**config.mk**
```make
export PLATFORM = asap7
export DESIGN_NAME = prio_arbiter_flat
export DESIGN_NICKNAME = d
export VERILOG_FILES = /design/src/rtl/prio_arb_pkg.sv /design/src/rtl/prio_arbiter_if.sv /design/src/rtl/prio_pick.sv /design/src/rtl/prio_arbiter.sv /design/src/flat_wrapper.sv
export SDC_FILE = /design/constraint.sdc
export NUM_CORES = 1
export LEC_CHECK = 0
export BUFFER_PORTS_ARGS = -buffer_cell BUFx2_ASAP7_75t_R
export CAP_MARGIN = 20
export CORE_UTILIZATION = 45
export CORNER = BC
export DETAILED_ROUTE_END_ITERATION = 10
export HOLD_SLACK_MARGIN = 3.0
export PLACE_DENSITY = 0.79
export SLEW_MARGIN = 20
export SYNTH_ARGS = -nofsm -noshare
export SYNTH_HDL_FRONTEND = slang
export SYNTH_SLANG_ARGS = --single-unit
```
**constraint.sdc**
```tcl
# times in ps, capacitances in fF
create_clock -name clk -period 450 [get_ports clk]
set_clock_uncertainty 15 [all_clocks]
set_input_delay 45 -clock clk [delete_from_list [all_inputs] [get_ports clk]]
set_output_delay 45 -clock clk [all_outputs]
set_load 3 [all_outputs]
```
**src/rtl/prio_arb_pkg.sv**
```systemverilog
// Shared types and defaults for the priority arbiter.
//   state_e : arbiter FSM states (2 bits)
//   N, IDW  : default requester count and index width
//   MAX_HOLD: default maximum grant length in cycles
//   onehot(): binary index -> one-hot grant vector
package prio_arb_pkg;

   localparam int unsigned N        = 8;
   localparam int unsigned IDW      = $clog2(N);
   localparam int unsigned MAX_HOLD = 16;

   typedef enum logic [1:0] {
      StIdle    = 2'd0,
      StGrant   = 2'd1,
      StRelease = 2'd2
   } state_e;

   function automatic logic [N-1:0] onehot(input logic [IDW-1:0] idx);
      onehot      = '0;
      onehot[idx] = 1'b1;
   endfunction

endpackage

```
**src/rtl/prio_arbiter_if.sv**
```systemverilog
// Request/grant bus between the requesters and the arbiter.
//   req, done                            : driven by requesters (master)
//   gnt, gnt_id, gnt_valid, timeout      : driven by the arbiter (slave)
interface prio_arbiter_if;
   import prio_arb_pkg::*;

   logic [N-1:0]   req;
   logic           done;
   logic [N-1:0]   gnt;
   logic [IDW-1:0] gnt_id;
   logic           gnt_valid;
   logic           timeout;

   modport master (
      output req, done,
      input  gnt, gnt_id, gnt_valid, timeout
   );

   modport slave (
      input  req, done,
      output gnt, gnt_id, gnt_valid, timeout
   );

endinterface

```
**src/rtl/prio_pick.sv**
```systemverilog
// Combinational rotating-priority picker.
//   req_i    : request vector
//   start_i  : index with the highest priority; priority falls with decreasing index, wrapping
//              from 0 to N-1, so start_i+1 ranks lowest
//   any_o    : at least one request present
//   win_id_o : index of the winning request (0 when none)
module prio_pick
   import prio_arb_pkg::*;
(
   input  logic [N-1:0]   req_i,
   input  logic [IDW-1:0] start_i,
   output logic           any_o,
   output logic [IDW-1:0] win_id_o
);

   int             idx;
   logic [IDW-1:0] idx_l;

   assign any_o = |req_i;

   // Walk from lowest to highest priority so the last hit is the winner.
   always_comb begin
      win_id_o = '0;
      idx      = 0;
      idx_l    = '0;
      for (int k = int'(N) - 1; k >= 0; k--) begin
         idx   = (int'(start_i) - k + int'(N)) % int'(N);
         idx_l = IDW'(idx);
         if (req_i[idx_l]) begin
            win_id_o = idx_l;
         end
      end
   end

endmodule

```
**src/rtl/prio_arbiter.sv**
```systemverilog
// Single-owner arbiter for a shared resource.
//   clk : clock, all logic on posedge
//   rst : synchronous active-high reset
//   bus : prio_arbiter_if.slave -- req/done in, registered gnt/gnt_id/gnt_valid/timeout out
// A grant is held until done, owner withdrawal, or MaxHold cycles (timeout pulse). Each grant
// is followed by exactly one cycle with no grant before the next owner is picked.
// Build option: define PRIO_ARBITER_ROUND_ROBIN_EN for rotating priority (last owner ranks
// lowest); otherwise fixed priority with bit N-1 highest.
module prio_arbiter
   import prio_arb_pkg::*;
#(
   parameter int unsigned MaxHold = MAX_HOLD
) (
   input logic            clk,
   input logic            rst,
   prio_arbiter_if.slave  bus
);

   localparam int unsigned HoldW = $clog2(MaxHold);

   state_e             state_q, state_d;
   logic [HoldW-1:0]   hold_cnt_q, hold_cnt_d;
   logic [N-1:0]       gnt_q, gnt_d;
   logic [IDW-1:0]     gnt_id_q, gnt_id_d;
   logic               gnt_valid_q, gnt_valid_d;
   logic               timeout_q, timeout_d;

   logic               pick_any;
   logic [IDW-1:0]     pick_id;
   logic [IDW-1:0]     pick_start;
   logic               exit_done, exit_wd, exit_to, exit_any;

`ifdef PRIO_ARBITER_ROUND_ROBIN_EN
   logic [IDW-1:0]     last_id_q, last_id_d;

   // Start the search one below the last owner so it ranks lowest.
   assign pick_start = (last_id_q == '0) ? IDW'(N - 1) : last_id_q - 1'b1;
`else
   assign pick_start = IDW'(N - 1);
`endif

   prio_pick u_pick (
      .req_i    (bus.req),
      .start_i  (pick_start),
      .any_o    (pick_any),
      .win_id_o (pick_id)
   );

   assign exit_done = bus.done;
   assign exit_wd   = ~bus.req[gnt_id_q];
   assign exit_to   = (hold_cnt_q == HoldW'(MaxHold - 1));
   assign exit_any  = exit_done | exit_wd | exit_to;

   // Next state. The RELEASE cycle itself never grants; a waiting request is picked on the edge
   // that ends it so successive owners are separated by exactly one empty cycle.
   always_comb begin
      state_d = state_q;
      unique case (state_q)
         StIdle, StRelease: state_d = pick_any ? StGrant : StIdle;
         StGrant:           if (exit_any) state_d = StRelease;
         default:           state_d = StIdle;
      endcase
   end

   // Next values of the registered outputs and counters.
   always_comb begin
      hold_cnt_d  = '0;
      gnt_d       = gnt_q;
      gnt_id_d    = gnt_id_q;
      gnt_valid_d = gnt_valid_q;
      timeout_d   = 1'b0;
`ifdef PRIO_ARBITER_ROUND_ROBIN_EN
      last_id_d   = last_id_q;
`endif
      unique case (state_q)
         StGrant: begin
            if (exit_any) begin
               gnt_d       = '0;
               gnt_valid_d = 1'b0;
               // Timeout is only flagged when the hold limit is the sole reason to leave.
               timeout_d   = exit_to & ~exit_done & ~exit_wd;
`ifdef PRIO_ARBITER_ROUND_ROBIN_EN
               last_id_d   = gnt_id_q;
`endif
            end else begin
               hold_cnt_d = hold_cnt_q + 1'b1;
            end
         end
         default: begin
            if (pick_any) begin
               gnt_d       = onehot(pick_id);
               gnt_id_d    = pick_id;
               gnt_valid_d = 1'b1;
            end else begin
               gnt_d       = '0;
               gnt_valid_d = 1'b0;
            end
         end
      endcase
   end

   always_ff @(posedge clk) begin
      if (rst) begin
         state_q     <= StIdle;
         hold_cnt_q  <= '0;
         gnt_q       <= '0;
         gnt_id_q    <= '0;
         gnt_valid_q <= 1'b0;
         timeout_q   <= 1'b0;
`ifdef PRIO_ARBITER_ROUND_ROBIN_EN
         last_id_q   <= '0;
`endif
      end else begin
         state_q     <= state_d;
         hold_cnt_q  <= hold_cnt_d;
         gnt_q       <= gnt_d;
         gnt_id_q    <= gnt_id_d;
         gnt_valid_q <= gnt_valid_d;
         timeout_q   <= timeout_d;
`ifdef PRIO_ARBITER_ROUND_ROBIN_EN
         last_id_q   <= last_id_d;
`endif
      end
   end

   assign bus.gnt       = gnt_q;
   assign bus.gnt_id    = gnt_id_q;
   assign bus.gnt_valid = gnt_valid_q;
   assign bus.timeout   = timeout_q;

endmodule
```
**src/flat_wrapper.sv**
```systemverilog
// flat-port wrapper written by rule: the top's interface ports become plain ports
module prio_arbiter_flat import prio_arb_pkg::*;
#(
   parameter int unsigned MaxHold = MAX_HOLD
)
  (clk, rst, bus_req, bus_done, bus_gnt, bus_gnt_id, bus_gnt_valid, bus_timeout);
  prio_arbiter_if bus_i ();
  input logic clk;
  input logic rst;
  input wire logic [$bits(bus_i.req)-1:0] bus_req;
  input wire logic [$bits(bus_i.done)-1:0] bus_done;
  output wire logic [$bits(bus_i.gnt)-1:0] bus_gnt;
  output wire logic [$bits(bus_i.gnt_id)-1:0] bus_gnt_id;
  output wire logic [$bits(bus_i.gnt_valid)-1:0] bus_gnt_valid;
  output wire logic [$bits(bus_i.timeout)-1:0] bus_timeout;
  assign bus_i.req = bus_req;
  assign bus_i.done = bus_done;
  assign bus_gnt = bus_i.gnt;
  assign bus_gnt_id = bus_i.gnt_id;
  assign bus_gnt_valid = bus_i.gnt_valid;
  assign bus_timeout = bus_i.timeout;
  prio_arbiter #(.MaxHold(MaxHold)) u_core (.clk(clk), .rst(rst), .bus(bus_i));
endmodule
```
**asap7_excerpts/config.mk**
```make
# Excerpt of asap7/config.mk
# The design's config.mk overrides what is set with ?=.
export DONT_USE_CELLS          = *x1p*_ASAP7* *xp*_ASAP7*
export DONT_USE_CELLS          += SDF* ICG*
export IO_PLACER_H             ?= M4
export IO_PLACER_V             ?= M5
export MIN_ROUTING_LAYER       ?= M2
export MIN_CLK_ROUTING_LAYER   ?= M4
export MAX_ROUTING_LAYER       ?= M7
```
**asap7_excerpts/tech.lef**
```lef
# Excerpt of asap7/lef/asap7_tech_1x_201209.lef
LAYER M2
  TYPE ROUTING ;
  DIRECTION HORIZONTAL ;
  WIDTH 0.018 ;
  PITCH 0.045 0.036 ;
END M2
LAYER M3
  TYPE ROUTING ;
  DIRECTION VERTICAL ;
  PITCH 0.036 ;
  WIDTH 0.018 ;
END M3
LAYER M4
  TYPE ROUTING ;
  DIRECTION HORIZONTAL ;
  PITCH 0.048 ;
  WIDTH 0.024 ;
END M4
LAYER M5
  TYPE ROUTING ;
  DIRECTION VERTICAL ;
  PITCH 0.048 ;
  WIDTH 0.024 ;
END M5
LAYER M6
  TYPE ROUTING ;
  DIRECTION HORIZONTAL ;
  PITCH 0.064 ;
  WIDTH 0.032 ;
END M6
LAYER M7
  TYPE ROUTING ;
  DIRECTION VERTICAL ;
  PITCH 0.064 ;
  WIDTH 0.032 ;
  TYPE ROUTING ;
  DIRECTION VERTICAL ;
END M7
# Excerpt of asap7/lef/asap7sc7p5t_28_R_1x_220121a.lef
SITE asap7sc7p5t
  CLASS CORE ;
  SIZE 0.054 BY 0.270 ;
END asap7sc7p5t
```
**asap7_excerpts/setRC.tcl**
```tcl
# Excerpt of asap7/setRC.tcl
# Resistance in kohm and capacitance in fF, per um of wire. Final timing uses extracted values instead.
set_layer_rc -layer M2 -resistance 4.62311E-02 -capacitance 1.84542E-01
set_layer_rc -layer M3 -resistance 3.63251E-02 -capacitance 1.53955E-01
set_layer_rc -layer M4 -resistance 2.03083E-02 -capacitance 1.89434E-01
set_layer_rc -layer M5 -resistance 1.93005E-02 -capacitance 1.71593E-01
set_layer_rc -layer M6 -resistance 1.18619E-02 -capacitance 1.76146E-01
set_layer_rc -layer M7 -resistance 1.25311E-02 -capacitance 1.47030E-01
set_wire_rc -signal -resistance 3.23151E-02 -capacitance 1.73323E-01
set_wire_rc -clock -resistance 5.13971E-02 -capacitance 1.44549E-01
```
**asap7_excerpts/cells.lib**
```liberty
/* Parts of the Liberty data used for synthesis and timing (excerpt, values as in the source). It
   holds, for a selection of cell families, the type with the most instances after synthesis of run
   1. It also covers part of the worst setup path after layout of run 1. Delay tables are given for
   some arcs of that path, cut to the rows and columns near its slews and loads. Of an arc's
   conditions, only those that set its delay on the path are kept. Further tables are examples, with
   their first few index points only. Units and nominal conditions, the same in each file, are given
   once. Other cells, attributes and tables are omitted. */
/* asap7/lib/NLDM/asap7sc7p5t_AO_RVT_FF_nldm_211120.lib.gz */
library (asap7sc7p5t_AO_RVT_FF_nldm_211120) {
  delay_model : table_lookup;
  capacitive_load_unit (1,ff);
  leakage_power_unit : "1pW";
  time_unit : "1ps";
  voltage_unit : "1V";
  input_threshold_pct_fall : 50;
  input_threshold_pct_rise : 50;
  nom_temperature : 0;
  nom_voltage : 0.77;
  output_threshold_pct_fall : 50;
  output_threshold_pct_rise : 50;
  slew_lower_threshold_pct_fall : 10;
  slew_lower_threshold_pct_rise : 10;
  slew_upper_threshold_pct_fall : 90;
  slew_upper_threshold_pct_rise : 90;
  operating_conditions (PVT_0P77V_0C) {
    process : 1;
    temperature : 0;
    voltage : 0.77;
  }
  lu_table_template (delay_template_7x7_x1) {
    variable_1 : input_net_transition;
    variable_2 : total_output_net_capacitance;
  }
  power_lut_template (power_template_7x7_x1) {
    variable_1 : input_transition_time;
    variable_2 : total_output_net_capacitance;
  }
  cell (AO21x1_ASAP7_75t_R) {
    area : 0.08748;
    pin (Y) {
      direction : output;
      function : "(A1 * A2) + (B)";
      max_capacitance : 46.08;
      timing () {
        related_pin : "A1";
        timing_sense : positive_unate;
        timing_type : combinational;
        cell_rise (delay_template_7x7_x1) {
          index_1 ("20, 40");
          index_2 ("0.72, 1.44");
          values ( \
            "14.6324, 16.9478", \
            "16.6418, 18.9863" \
          );
        }
      }
    }
    pin (A1) {
      direction : input;
      capacitance : 0.620008;
      rise_capacitance : 0.620008;
      fall_capacitance : 0.611597;
    }
    pin (A2) {
      direction : input;
      capacitance : 0.634173;
      rise_capacitance : 0.634173;
      fall_capacitance : 0.634001;
    }
    pin (B) {
      direction : input;
      capacitance : 0.634463;
      rise_capacitance : 0.626818;
      fall_capacitance : 0.634463;
    }
  }
  cell (AO32x1_ASAP7_75t_R) {
    area : 0.11664;
    leakage_power () {
      value : 81.0493;
    }
    pin (Y) {
      direction : output;
      function : "(A1 * A2 * A3) + (B1 * B2)";
      max_capacitance : 46.08;
      timing () {
        related_pin : "A3";
        timing_sense : positive_unate;
        timing_type : combinational;
        when : "(A1 * A2 * !B1 * !B2)";
        cell_rise (delay_template_7x7_x1) {
          index_1 ("20, 40");
          index_2 ("0.72, 1.44");
          values ( \
            "19.0738, 21.6001", \
            "21.0065, 23.5416" \
          );
        }
      }
      internal_power () {
        related_pin : "B2";
        when : "(!A1 * !A2 * !A3 * B1)";
        rise_power (power_template_7x7_x1) {
          index_1 ("5, 10");
          index_2 ("0.72, 1.44, 2.88");
          values ( \
            "0.130127, 0.134861, 0.140233", \
            "0.126424, 0.130827, 0.136158" \
          );
        }
      }
    }
    pin (A1) {
      direction : input;
      capacitance : 0.555933;
      rise_capacitance : 0.551033;
      fall_capacitance : 0.555933;
    }
    pin (A2) {
      direction : input;
      capacitance : 0.469737;
      rise_capacitance : 0.469737;
      fall_capacitance : 0.466388;
    }
    pin (A3) {
      direction : input;
      capacitance : 0.517448;
      rise_capacitance : 0.517448;
      fall_capacitance : 0.513832;
    }
    pin (B1) {
      direction : input;
      capacitance : 0.485909;
      rise_capacitance : 0.485159;
      fall_capacitance : 0.485909;
    }
    pin (B2) {
      direction : input;
      capacitance : 0.443089;
      rise_capacitance : 0.443089;
      fall_capacitance : 0.437955;
    }
  }
}
/* asap7/lib/NLDM/asap7sc7p5t_INVBUF_RVT_FF_nldm_220122.lib.gz */
library (asap7sc7p5t_INVBUF_RVT_FF_nldm_211120) {
  lu_table_template (delay_template_7x7_x1) {
    variable_1 : input_net_transition;
    variable_2 : total_output_net_capacitance;
  }
  cell (INVx1_ASAP7_75t_R) {
    area : 0.04374;
    leakage_power () {
      value : 32.6162;
    }
    pin (Y) {
      direction : output;
      function : "!A";
      max_capacitance : 46.08;
    }
    pin (A) {
      direction : input;
      capacitance : 0.683716;
      rise_capacitance : 0.683678;
      fall_capacitance : 0.683716;
    }
  }
  cell (INVx2_ASAP7_75t_R) {
    area : 0.05832;
    pin (Y) {
      direction : output;
      function : "!A";
      max_capacitance : 92.16;
      timing () {
        related_pin : "A";
        timing_sense : negative_unate;
        timing_type : combinational;
        cell_rise (delay_template_7x7_x1) {
          index_1 ("10, 20, 40");
          index_2 ("2.88, 5.76");
          values ( \
            "8.52927, 12.3304", \
            "11.2629, 15.8389", \
            "14.9511, 21.1601" \
          );
        }
      }
    }
    pin (A) {
      direction : input;
      capacitance : 1.32045;
      rise_capacitance : 1.31949;
      fall_capacitance : 1.32045;
    }
  }
}
/* asap7/lib/NLDM/asap7sc7p5t_OA_RVT_FF_nldm_211120.lib.gz */
library (asap7sc7p5t_OA_RVT_FF_nldm_211120) {
  lu_table_template (delay_template_7x7_x1) {
    variable_1 : input_net_transition;
    variable_2 : total_output_net_capacitance;
  }
  cell (OA222x2_ASAP7_75t_R) {
    area : 0.17496;
    pin (Y) {
      direction : output;
      function : "(A1 * B1 * C1) + (A1 * B1 * C2) + (A1 * B2 * C1) + (A1 * B2 * C2) + (A2 * B1 * C1) + (A2 * B1 * C2) + (A2 * B2 * C1) + (A2 * B2 * C2)";
      max_capacitance : 92.16;
      timing () {
        related_pin : "C1";
        timing_sense : positive_unate;
        timing_type : combinational;
        when : "(!A1 * A2 * !B1 * B2 * !C2)";
        cell_rise (delay_template_7x7_x1) {
          index_1 ("5, 10");
          index_2 ("1.44, 2.88, 5.76");
          values ( \
            "25.4271, 28.482, 33.5096", \
            "26.1863, 29.2609, 34.2568" \
          );
        }
      }
    }
    pin (A1) {
      direction : input;
      capacitance : 0.652848;
      rise_capacitance : 0.652653;
      fall_capacitance : 0.652848;
    }
    pin (A2) {
      direction : input;
      capacitance : 0.609361;
      rise_capacitance : 0.601483;
      fall_capacitance : 0.609361;
    }
    pin (B1) {
      direction : input;
      capacitance : 0.608128;
      rise_capacitance : 0.608128;
      fall_capacitance : 0.601265;
    }
    pin (B2) {
      direction : input;
      capacitance : 0.56258;
      rise_capacitance : 0.561227;
      fall_capacitance : 0.56258;
    }
    pin (C1) {
      direction : input;
      capacitance : 0.611638;
      rise_capacitance : 0.611638;
      fall_capacitance : 0.604465;
    }
    pin (C2) {
      direction : input;
      capacitance : 0.578249;
      rise_capacitance : 0.577228;
      fall_capacitance : 0.578249;
    }
  }
}
/* asap7/lib/NLDM/asap7sc7p5t_SIMPLE_RVT_FF_nldm_211120.lib.gz */
library (asap7sc7p5t_SIMPLE_RVT_FF_nldm_250407) {
  lu_table_template (delay_template_7x7) {
    variable_1 : input_net_transition;
    variable_2 : total_output_net_capacitance;
  }
  cell (AND2x2_ASAP7_75t_R) {
    area : 0.08748;
    cell_leakage_power : 91.3895;
    leakage_power () {
      value : 91.3895;
    }
    pin (Y) {
      direction : output;
      function : "(A * B)";
      max_capacitance : 92.16;
    }
    pin (A) {
      direction : input;
      capacitance : 0.565527;
      rise_capacitance : 0.565527;
      fall_capacitance : 0.554236;
    }
    pin (B) {
      direction : input;
      capacitance : 0.577011;
      rise_capacitance : 0.576139;
      fall_capacitance : 0.577011;
    }
  }
  cell (AND5x1_ASAP7_75t_R) {
    area : 0.11664;
    pin (Y) {
      direction : output;
      function : "(A * B * C * D * E)";
      max_capacitance : 368.64;
      timing () {
        related_pin : "C";
        timing_sense : positive_unate;
        timing_type : combinational;
        cell_rise (delay_template_7x7) {
          index_1 ("20, 40");
          index_2 ("5.76, 11.52, 23.04");
          values ( \
            "44.4403, 60.3535, 90.8422", \
            "47.2935, 63.2605, 93.7601" \
          );
        }
      }
    }
    pin (A) {
      direction : input;
      capacitance : 0.565781;
      rise_capacitance : 0.563914;
      fall_capacitance : 0.565781;
    }
    pin (B) {
      direction : input;
      capacitance : 0.521039;
      rise_capacitance : 0.521039;
      fall_capacitance : 0.510908;
    }
    pin (C) {
      direction : input;
      capacitance : 0.519626;
      rise_capacitance : 0.519626;
      fall_capacitance : 0.508592;
    }
    pin (D) {
      direction : input;
      capacitance : 0.519304;
      rise_capacitance : 0.519304;
      fall_capacitance : 0.507665;
    }
    pin (E) {
      direction : input;
      capacitance : 0.560405;
      rise_capacitance : 0.560405;
      fall_capacitance : 0.547897;
    }
  }
}
/* asap7/lib/NLDM/asap7sc7p5t_SEQ_RVT_FF_nldm_220123.lib */
library (asap7sc7p5t_SEQ_RVT_FF_nldm_220123) {
  lu_table_template (delay_template_7x7) {
    variable_1 : input_net_transition;
    variable_2 : total_output_net_capacitance;
  }
  power_lut_template (passive_power_template_7x1) {
    variable_1 : input_transition_time;
  }
  cell (DFFHQNx1_ASAP7_75t_R) {
    area : 0.2916;
    leakage_power () {
      value : 150.698;
    }
    pin (QN) {
      direction : output;
      function : "IQN";
      max_capacitance : 46.08;
      timing () {
        related_pin : "CLK";
        timing_sense : non_unate;
        timing_type : rising_edge;
        cell_fall (delay_template_7x7) {
          index_1 ("20, 40");
          index_2 ("1.44, 2.88, 5.76");
          values ( \
            "40.0331, 45.8049, 54.6668", \
            "43.9543, 49.7248, 58.5865" \
          );
        }
      }
    }
    pin (CLK) {
      direction : input;
      capacitance : 0.52201;
      rise_capacitance : 0.517449;
      fall_capacitance : 0.52201;
      internal_power () {
        when : "(!D * !QN)";
        fall_power (passive_power_template_7x1) {
          index_1 ("5, 10, 20");
          values ( \
            "0.729938, 0.724046, 0.718802" \
          );
        }
      }
    }
    pin (D) {
      direction : input;
      capacitance : 0.62135;
      rise_capacitance : 0.62135;
      fall_capacitance : 0.619256;
    }
    ff (IQN,IQNN) {
      clocked_on : "CLK";
      next_state : "!D";
    }
  }
}
```
After elaboration in Yosys (flattened, before gate mapping) --
Cells that the tools add are included.
Word-level totals: register bits 19, input port bits 11, output and inout port bits 13
Operators by class: add/subtract/negate cells 1, $lt $le $gt $ge 3, equality and inequality tests 4, multiplexer cells 20, bitwise gates (word level) 8, reduce and logical (&&, ||, !) cells 7
Operators by type and width (number):
- 2-to-1 mux 8 bit | 3
- 2-to-1 mux 3 bit | 6
- < comparator 3 x 4 -> 1 bit, second input constant | 2
- OR reduction 8 bit | 1
- 2-to-1 mux 1 bit | 7
- OR reduction 3 bit | 2
- adder 4 x 1 -> 4 bit, second input constant | 1
- equality test 4 bit, second input constant | 1
- NOT 1 bit | 4
- one-hot mux 2 bit (2 select lines) | 1
- binary-select mux 1 bit (select 3 bit) | 1
- demux 1 bit (select 3 bit) | 1
- >= comparator 3 x 1 -> 1 bit, second input constant | 1
- bitwise AND 1 bit | 2
- equality test 2 x 1 -> 1 bit, second input constant | 1
- equality test 2 bit, second input constant | 1
- logical NOT 2 bit | 1
- 2-to-1 mux 2 bit | 1
- != test 2 x 1 -> 1 bit, second input constant | 1
- OR 1 bit | 2
- AND reduction 2 bit | 1
- OR reduction 2 bit | 1
- logical AND 1 bit | 1

Logic depth before layout (Yosys ltp) --
Gate-level depths: netlist of run 1.
depth after elaboration 13, gate-level depth with buffers 5

Modules after synthesis --
From an unflattened synthesis of run 1, not the netlist that was laid out.
Unflattened totals: cells, all modules 225, area total of the unflattened synthesis 26.419 um2
By module, submodules not included:
- prio_pick | times used 1, cells an instance 131, area an instance 14.026 um2, sequential area each 0.000 um2
- prio_arbiter | times used 1, cells an instance 94, area an instance 12.393 um2, sequential area each 5.540 um2

Worst setup path after synthesis of run 1 --
No wires, ideal clock.
path type input to register, from input bus_req[5], to register u_core.gnt_id_q[1] (netlist: u_core.bus.gnt_id[1]), setup time 15.2 ps, arrival time 168.0 ps, required time 419.8 ps, slack 251.8 ps, stages on the path 5, path buffers 0, cell sequence OR4x1 -> OR5x2 -> NAND2x2 -> OR4x1 -> AND3x2
On the way: longest elaborated chain between the ends 3, elaborated cells on any way between the ends 5
RTL lines:
- from (decl) | RTL line flat_wrapper.sv:10 | input wire logic [$bits(bus_i.req)-1:0] bus_req;
- 2-to-1 mux 3 bit (3 in a row) | RTL line prio_pick.sv:29 | if (req_i[idx_l]) begin
- to (signal assigned) | RTL line prio_arbiter.sv:117 | gnt_id_q <= gnt_id_d;
- to (decl) | RTL line prio_arbiter.sv:24 | logic [IDW-1:0] gnt_id_q, gnt_id_d;
Parallel ways exist; a longest one is shown, timed or not. A chain may end at the register's enable or synchronous reset.

Worst setup path in the final report of run 1 --
from register u_core.gnt_id_q[0] (netlist: u_core.bus.gnt_id[0]), to register u_core.gnt_q[5] (netlist: u_core.bus.gnt[5])
On the way: longest elaborated chain between the ends 6
RTL lines:
- binary-select mux 1 bit (select 3 bit) | RTL line prio_arbiter.sv:50 | assign exit_wd = ~bus.req[gnt_id_q];
- 2-to-1 mux 1 bit (not written as such) | RTL line prio_arbiter.sv:50
- NOT 1 bit | RTL line prio_arbiter.sv:50
- OR 1 bit (2 in a row) | RTL line prio_arbiter.sv:52 | assign exit_any = exit_done | exit_wd | exit_to;
- != test 2 x 1 -> 1 bit (no line)
- to (signal assigned) | RTL line prio_arbiter.sv:116 | gnt_q <= gnt_d;
- to (decl) | RTL line prio_arbiter.sv:23 | logic [N-1:0] gnt_q, gnt_d;
No other way between the ends. The select of a mux whose other input is x is not followed.

Use of the excerpt's cells after synthesis of run 1 --
Instances and area:
- INVx1 | number 21, total area 0.919 um2
- DFFHQNx1 | number 19, total area 5.540 um2
- AO32x1 | number 9, total area 1.050 um2
- AO21x1 | number 9, total area 0.787 um2
- AND2x2 | number 8, total area 0.700 um2
- INVx2 | number 2, total area 0.117 um2
- OA222x2 | number 1, total area 0.175 um2
- AND5x1 | number 1, total area 0.117 um2
- other types (17) | number 39, total area 4.039 um2
- total | number 109, total area 13.443 um2

Cell delays on the worst setup path of the routed design of run 1 --
With extracted wires. A load is pins plus wire; the timer also models wire resistance, so a delay can differ from the table's value at that load.
Launch: path type register to register, launch clock arrival 33.9 ps
Arcs:
- DFFHQNx1 | pins CLK to QN, edge in and out rise to fall, wire delay to the input 0.0 ps, slew at the input 25.5 ps, fanout 5, load capacitance 4.27 fF, cell delay 50.9 ps
- INVx2 | pins A to Y, edge in and out fall to rise, wire delay to the input 0.4 ps, slew at the input 32.9 ps, fanout 6, load capacitance 4.40 fF, cell delay 16.4 ps
- AO21x1 | pins A1 to Y, edge in and out rise to rise, wire delay to the input 0.4 ps, slew at the input 21.7 ps, fanout 1, load capacitance 0.77 fF, cell delay 14.9 ps
- OA222x2 | pins C1 to Y, edge in and out rise to rise, wire delay to the input 0.1 ps, slew at the input 8.3 ps, fanout 6, load capacitance 4.78 fF, cell delay 32.0 ps
- AND5x1 | pins C to Y, edge in and out rise to rise, wire delay to the input 0.8 ps, slew at the input 22.3 ps, fanout 6, load capacitance 4.11 fF, cell delay 39.9 ps
- AO32x1 | pins A3 to Y, edge in and out rise to rise, wire delay to the input 0.9 ps, slew at the input 32.6 ps, fanout 1, load capacitance 0.84 fF, cell delay 20.7 ps
At the end point: arrival time 211.2 ps, required time 460.9 ps, slack 249.6 ps

==> key figures, run 1 <==
Outcome
  – Status: completed

Placement
  – Dpl cells: 169
  – Detailed Place HPWL: 205 um
  – Place WS: between 200 and 250 ps
  – GP Congestion: 0.487
  – I/O Buffers: 23

Worst setup path
  – CP Max Fanout: 6
  – Critical path class: reg2reg
  – CP peak stage delay: 51 ps
  – Register-to-Register Path Depth: 5
  – CP Buf/Inv Count: 1
  – Worst setup SP type: flip-flop
  – Worst path cell trace: INVx2 -> AO21x1 -> OA222x2 -> AND5x1 -> AO32x1
  – WP data required: approximately 460 ps
  – Crit path depth: 5
  – Slowest CP cell: DFFHQNx1
  – Family with the most delay on the worst path: compound AO/OA/AOI/OAI gates
  – Crit. End Element: flip-flop
  – R2R setup slack: 250 ps
  – Worst EP arrival: ~210 ps

Final layout
  – Antenna Cells: 0
  – Layout cell share with drive strength beyond 1: a little under 40%
  – Fin nets: around 150
  – # fillers: 147
  – Most frequent cells in the layout: BUFx2 (27), INVx1 (21), DFFHQNx1 (19), AO21x1 (9), AO32x1 (9)
  – Area growth from synthesis to layout: 24.1%
  – Most common cell after layout, fill and taps aside: BUFx2
  – Post-Layout Cell Count: ~170

Floorplanning
  – Initial core utilization: 48.5%
  – Core area: around 28 sq um
  – FP Rows: 19
  – # IOs: 24
  – DIE AREA: ~56 sq um
  – DIE WIDTH: 7.47 um
  – Die height: roughly 7.5 um

CTS
  – Clock sinks: 19
  – CTS H-tree depth: 1
  – Root buf cell: BUFx2
  – Worst-skew pair later-pin latency: 34 ps
  – CTS Buf Count: 3
  – Resized Gates After CTS: 0
  – Max Buffers Root-to-Sink: 2
  – CTS clk-pin slew, worst paths: 26 ps
  – TritonCTS clock tree: built

Logic synthesis
  – Unique masters post-synth: 25
  – Gate Count Post-Synth: 109
  – Compound-cell area share of the yosys netlist: 24.6%
  – Synthesized flop and latch total: 19
  – Cell Area, Synth: 13.4 sq um
  – Avg Cell Area, Syn: ~0.12 sq um
  – Register area share after synthesis: 41.2%
  – Xor-xnor portion of the synthesized cell area: 1.19%
  – Adder-cell area share of the yosys netlist: 0%
  – Ys Warns: 1
  – Synthesized net count: 120
  – Largest family of logic cells by synthesized area: simple AND/OR/NAND/NOR gates
  – Simple logic cell fraction of the synthesized area: 24.7%

Timing
  – RSZ-0062 raised after global routing: false
  – Final Hold Vio Count: 0
  – Period utilization: 44.5%
  – Max_slew headroom: 83.1%
  – Post-route minimum period: between 200 and 250 ps
  – Highest clock rate: approximately 5000 MHz
  – Total negative slack: 0 ps
  – Slew Limit Fails: 0
  – Tightest Pin Transition: 54.0 ps
  – Final Setup Violations: 0
  – Final worst slack: 250 ps

Drt
  – DR top layer: M5
  – Routed Antenna Nets: 0
  – First-iteration detailed-routing DRC count: 20
  – Drt wl/cell: 1.40 um
  – TritonRoute pass-1 iters: 3
  – M3 WL: 116 um
  – DR vias/cell: 6.05
  – Via count: around 1.1k
  – Routed WL: approximately 240 um
  – # DRC: 0
  – WL M4: about 23 um
  – M2 WL: 96 um

GRT
  – Global-route wire length before repair: 427 um
  – Largest net degree at the start of global routing: 14
  – Vias in the first global route: 1001
  – Tot GR Track Use: 5.65%
  – Global route overflow: 0

Flow run
  – Max Cap Viol: 0

Power
  – VDD IR max: 3260 uV
  – Leakage power figure: 9.84 nW
  – P per Cell Area: ~8900 mW/mm^2

Worst hold path
  – Hold Crit Class: in2reg
  – WHS Path Cells: 3
-- final timing paths --
kind | startpoint | to
max | u_core.bus.gnt_id[0]$_SDFFE_PP0P_ | u_core.bus.gnt[5]$_SDFFE_PP0P_
min | rst | u_core.bus.gnt_valid$_SDFFE_PP0P_
max reg2reg | u_core.bus.gnt_id[0]$_SDFFE_PP0P_ | u_core.bus.gnt[5]$_SDFFE_PP0P_
min reg2reg | u_core.bus.gnt_valid$_SDFFE_PP0P_ | u_core.bus.gnt_valid$_SDFFE_PP0P_
-- flip-flops by register name (all words and copies together), names as in the netlist --
| register | cells |
|---|---|
| u_core.bus.gnt | 8 |
| u_core.hold_cnt_q | 4 |
| u_core.bus.gnt_id | 3 |
| u_core.state_q | 2 |
| u_core.bus.gnt_valid | 1 |
| u_core.bus.timeout | 1 |
-- synthesized netlist by cell type, drive strengths merged --
library cell  instances  share of area [%]
INV                  23                7.7
OAI21                 1               0.87
AND5                  1               0.87
OR2                   3                2.0
DFFHQN               19                 41
BUF                   1               0.54
OR3                   2                1.3
OR4                   3                2.3
AND2                  8                5.2
NOR2                  3                2.0
AO21                  9                5.9
AND3                  7                4.7
OA21                  1               0.76
AND4                  1               0.76
AO32                  9                7.8
XOR2                  1                1.2
OA211                 6                5.2
OAI22                 1                1.1
OR5                   1               0.98
OA222                 1                1.3
AOI21                 2                1.7
NAND2                 6                4.8
-- where the power goes --
group          switching [mW]  internal [mW]
logic                  0.0176         0.0157
registers             0.00331         0.0674
clock network          0.0204         0.0240
-- kinds of logic after synthesis --
| kind of cell | Yosys count |
|---|---|
| AO/OA/AOI/OAI | 30 |
| XOR/XNOR | 1 |
| buffers and inverters | 24 |
| flip-flops | 19 |
| AND/OR/NAND/NOR | 35 |
-- layer usage --
metal	up-vias	GRT usage (%)
M4	14	2.75
M6	0	0
M3	62	10.7
M1	437	-
M5	0	1.70
M7	-	0
M2	540	12.5
-- final cells by class --
cell class | instances | area (sq um) | area share, %
Tap cell | 38 | 1.11 | 6.64
Inverter | 23 | 1.04 | 6.21
Clock buffer | 4 | 0.452 | 2.71
Timing Repair Buffer | 24 | 1.75 | 10.5
Sequential cell | 19 | 5.54 | 33.2
Multi-Input combinational cell | 66 | 6.79 | 40.7
-- stage by stage --
step / power [mW] / area, sq um / hold slack [ps] / utilization [%]
2_1_floorplan: 0.0981 / 13.4 / 19.2 / -
3_3_place_gp: 0.106 / 16.2 / 20.7 / 58.3
3_5_place_dp: 0.106 / 16.2 / 20.7 / 58.3
4_1_cts: 0.149 / 16.7 / 11.5 / 60.2
5_1_grt: 0.152 / 16.7 / 11.6 / 60.2
6_report: 0.148 / 16.7 / 11.8 / 60.2
-- timing repair --
action,CTS,global route
endpoints found under the hold margin,1,0
setup buffers,0,0
hold buffers,1,0
setup endpoints to repair,0,0
-- worst register-to-register path: stages, from the launching register on --
cell	delay, ps
DFFHQNx1	51
INVx2	17
AO21x1	15
OA222x2	32
AND5x1	41
AO32x1	22
Power figures use the tool's default switching activity.
==> run 2: changes to the inputs <==
- clock period: 450 -> 210 ps (I/O delays scaled with it)
==> key figures, run 2 (synthesized netlist as in run 1, its figures left out) <==
Drt
  – # DRC: 0
  – Drt wl/cell: around 1.5 um
  – Routed WL: approximately 270 um
  – DR vias/cell: 6.16
  – TritonRoute pass-1 iters: 3
  – Via count: about 1.1k
  – Routed Antenna Nets: 0
  – First-iteration detailed-routing DRC count: 16

CTS
  – CTS H-tree depth: 1
  – CTS Hold Bufs: 4
  – TritonCTS clock tree: built
  – Worst-skew pair later-pin latency: around 33 ps
  – # Post-CTS Setup Buffers: 0
  – Max Buffers Root-to-Sink: 2
  – CTS Buf Count: 3
  – Clock sinks: 19
  – Resized Gates After CTS: 0
  – CTS clk-pin slew, worst paths: approximately 24 ps
  – Root buf cell: BUFx2

Timing
  – RSZ-0062 raised after global routing: false
  – Total negative slack: 0 ps
  – Final Hold Vio Count: 0
  – Post-route minimum period: 196 ps
  – Period utilization: around 93%
  – Max_slew headroom: 81.9%
  – Final Setup Violations: 0
  – Tightest Pin Transition: around 58 ps
  – Highest clock rate: 5100 MHz
  – Slew Limit Fails: 0

GRT
  – Global route overflow: 0
  – Tot GR Track Use: roughly 6.2%
  – Global-route wire length before repair: 467 um
  – Largest net degree at the start of global routing: 14
  – Vias in the first global route: around 1.1k

Final layout
  – Fin util: between 60% and 70%
  – Layout cell share with drive strength beyond 1: 41.8%
  – Fin nets: 153
  – Max reg flops: 8
  – Area growth from synthesis to layout: 25.8%
  – Most common cell after layout, fill and taps aside: BUFx2
  – Antenna Cells: 0
  – Most frequent cells in the layout: BUFx2 (31), INVx1 (21), DFFHQNx1 (19), AO21x1 (9), AO32x1 (9)

Worst setup path
  – Critical path class: reg2reg
  – CP peak stage delay: 49 ps
  – Slowest CP cell: DFFHQNx1
  – Worst setup SP type: flip-flop
  – CP Buf/Inv Count: 1
  – Worst path cell trace: INVx2 -> AO21x1 -> OA222x2 -> AND5x1 -> AO32x1
  – Register-to-Register Path Depth: 5
  – WP data required: 221 ps
  – Crit path depth: 5
  – CP Max Fanout: 6
  – Worst setup path startpoint: u_core.bus.gnt_id[0]$_SDFFE_PP0P_
  – Reg-to-reg startpoint: u_core.bus.gnt_id[0]$_SDFFE_PP0P_
  – Worst EP arrival: ~210 ps
  – Family with the most delay on the worst path: compound AO/OA/AOI/OAI gates
  – Crit. End Element: flip-flop

Floorplanning
  – # IOs: 24
  – DIE AREA: 55.7 sq um
  – DIE WIDTH: 7.47 um
  – Die height: 7.47 um
  – Initial core utilization: roughly 49%
  – FP Rows: 19
  – Core area: 27.7 sq um

Worst hold path
  – WHS Path Cells: 3
  – Worst hold start: bus_req[6]
  – Hold Crit Class: in2reg

Power
  – VDD IR max: 7120 uV
  – P per Cell Area: 17400 mW/mm^2
  – Leakage power figure: 9.99 nW

Placement
  – I/O Buffers: 23
  – Detailed Place HPWL: 220 um
  – GP Congestion: 0.477

Outcome
  – Status: completed

Flow run
  – Max Cap Viol: 0
run 2: cell count changes in the layout (fill, tap and decap cells not counted), sizes merged:
cell,before,now
BUF,28,33
run 2: worst reg2reg max path: cells and delay by family (launching register included):
family	cells	stage delay [ps]
AO/OA/AOI/OAI	3	68
buffers and inverters	1	16
flip-flops	1	49
AND/OR/NAND/NOR	1	40
run 2: metal layers:
layer,vias up,GRT usage [%],wire [um]
M2,582,13.0,99
M4,14,2.17,21
M7,-,0,0
M5,0,1.70,8
M1,447,-,-
M3,59,13.0,141
M6,0,0,0
run 2: worst paths after layout:
path	end	slack, ps
worst min-delay path	u_core.bus.gnt[6]$_SDFFE_PP0P_	6
worst max-delay path	u_core.bus.gnt[4]$_SDFFE_PP0P_	14
worst min register to register	u_core.hold_cnt_q[3]$_SDFF_PP0_	22
worst max register to register	u_core.bus.gnt[4]$_SDFFE_PP0P_	14
run 2: power breakdown:
| part | switching [mW] | internal (mW) |
|---|---|---|
| registers | 0.00663 | 0.144 |
| logic | 0.0395 | 0.0357 |
| clock network | 0.0416 | 0.0255 |
run 2: metrics by stage:
| step | std cells | hold slack (ps) | worst slack [ps] | total power [mW] | cell area, sq um |
|---|---|---|---|---|---|
| 2_1_floorplan | 109 | 1.56 | 17.5 | 0.210 | 13.4 |
| 3_3_place_gp | 171 | 15.0 | 11.2 | 0.228 | 16.3 |
| 3_5_place_dp | 171 | 15.5 | 10.2 | 0.229 | 16.3 |
| 4_1_cts | 179 | 5.30 | 15.3 | 0.294 | 16.9 |
| 5_1_grt | 179 | 5.42 | 8.85 | 0.301 | 16.9 |
| 6_report | 179 | 5.89 | 14.1 | 0.294 | 16.9 |
run 2: area by class of cell:
cell class              instances  area, sq um
well taps                      38         1.11
repair buffers                 29         2.14
inverters                      23         1.04
fillers                       161         10.8
clock buffers                   4        0.292
flip-flops and latches         19         5.54
multi-input cells              66         6.79
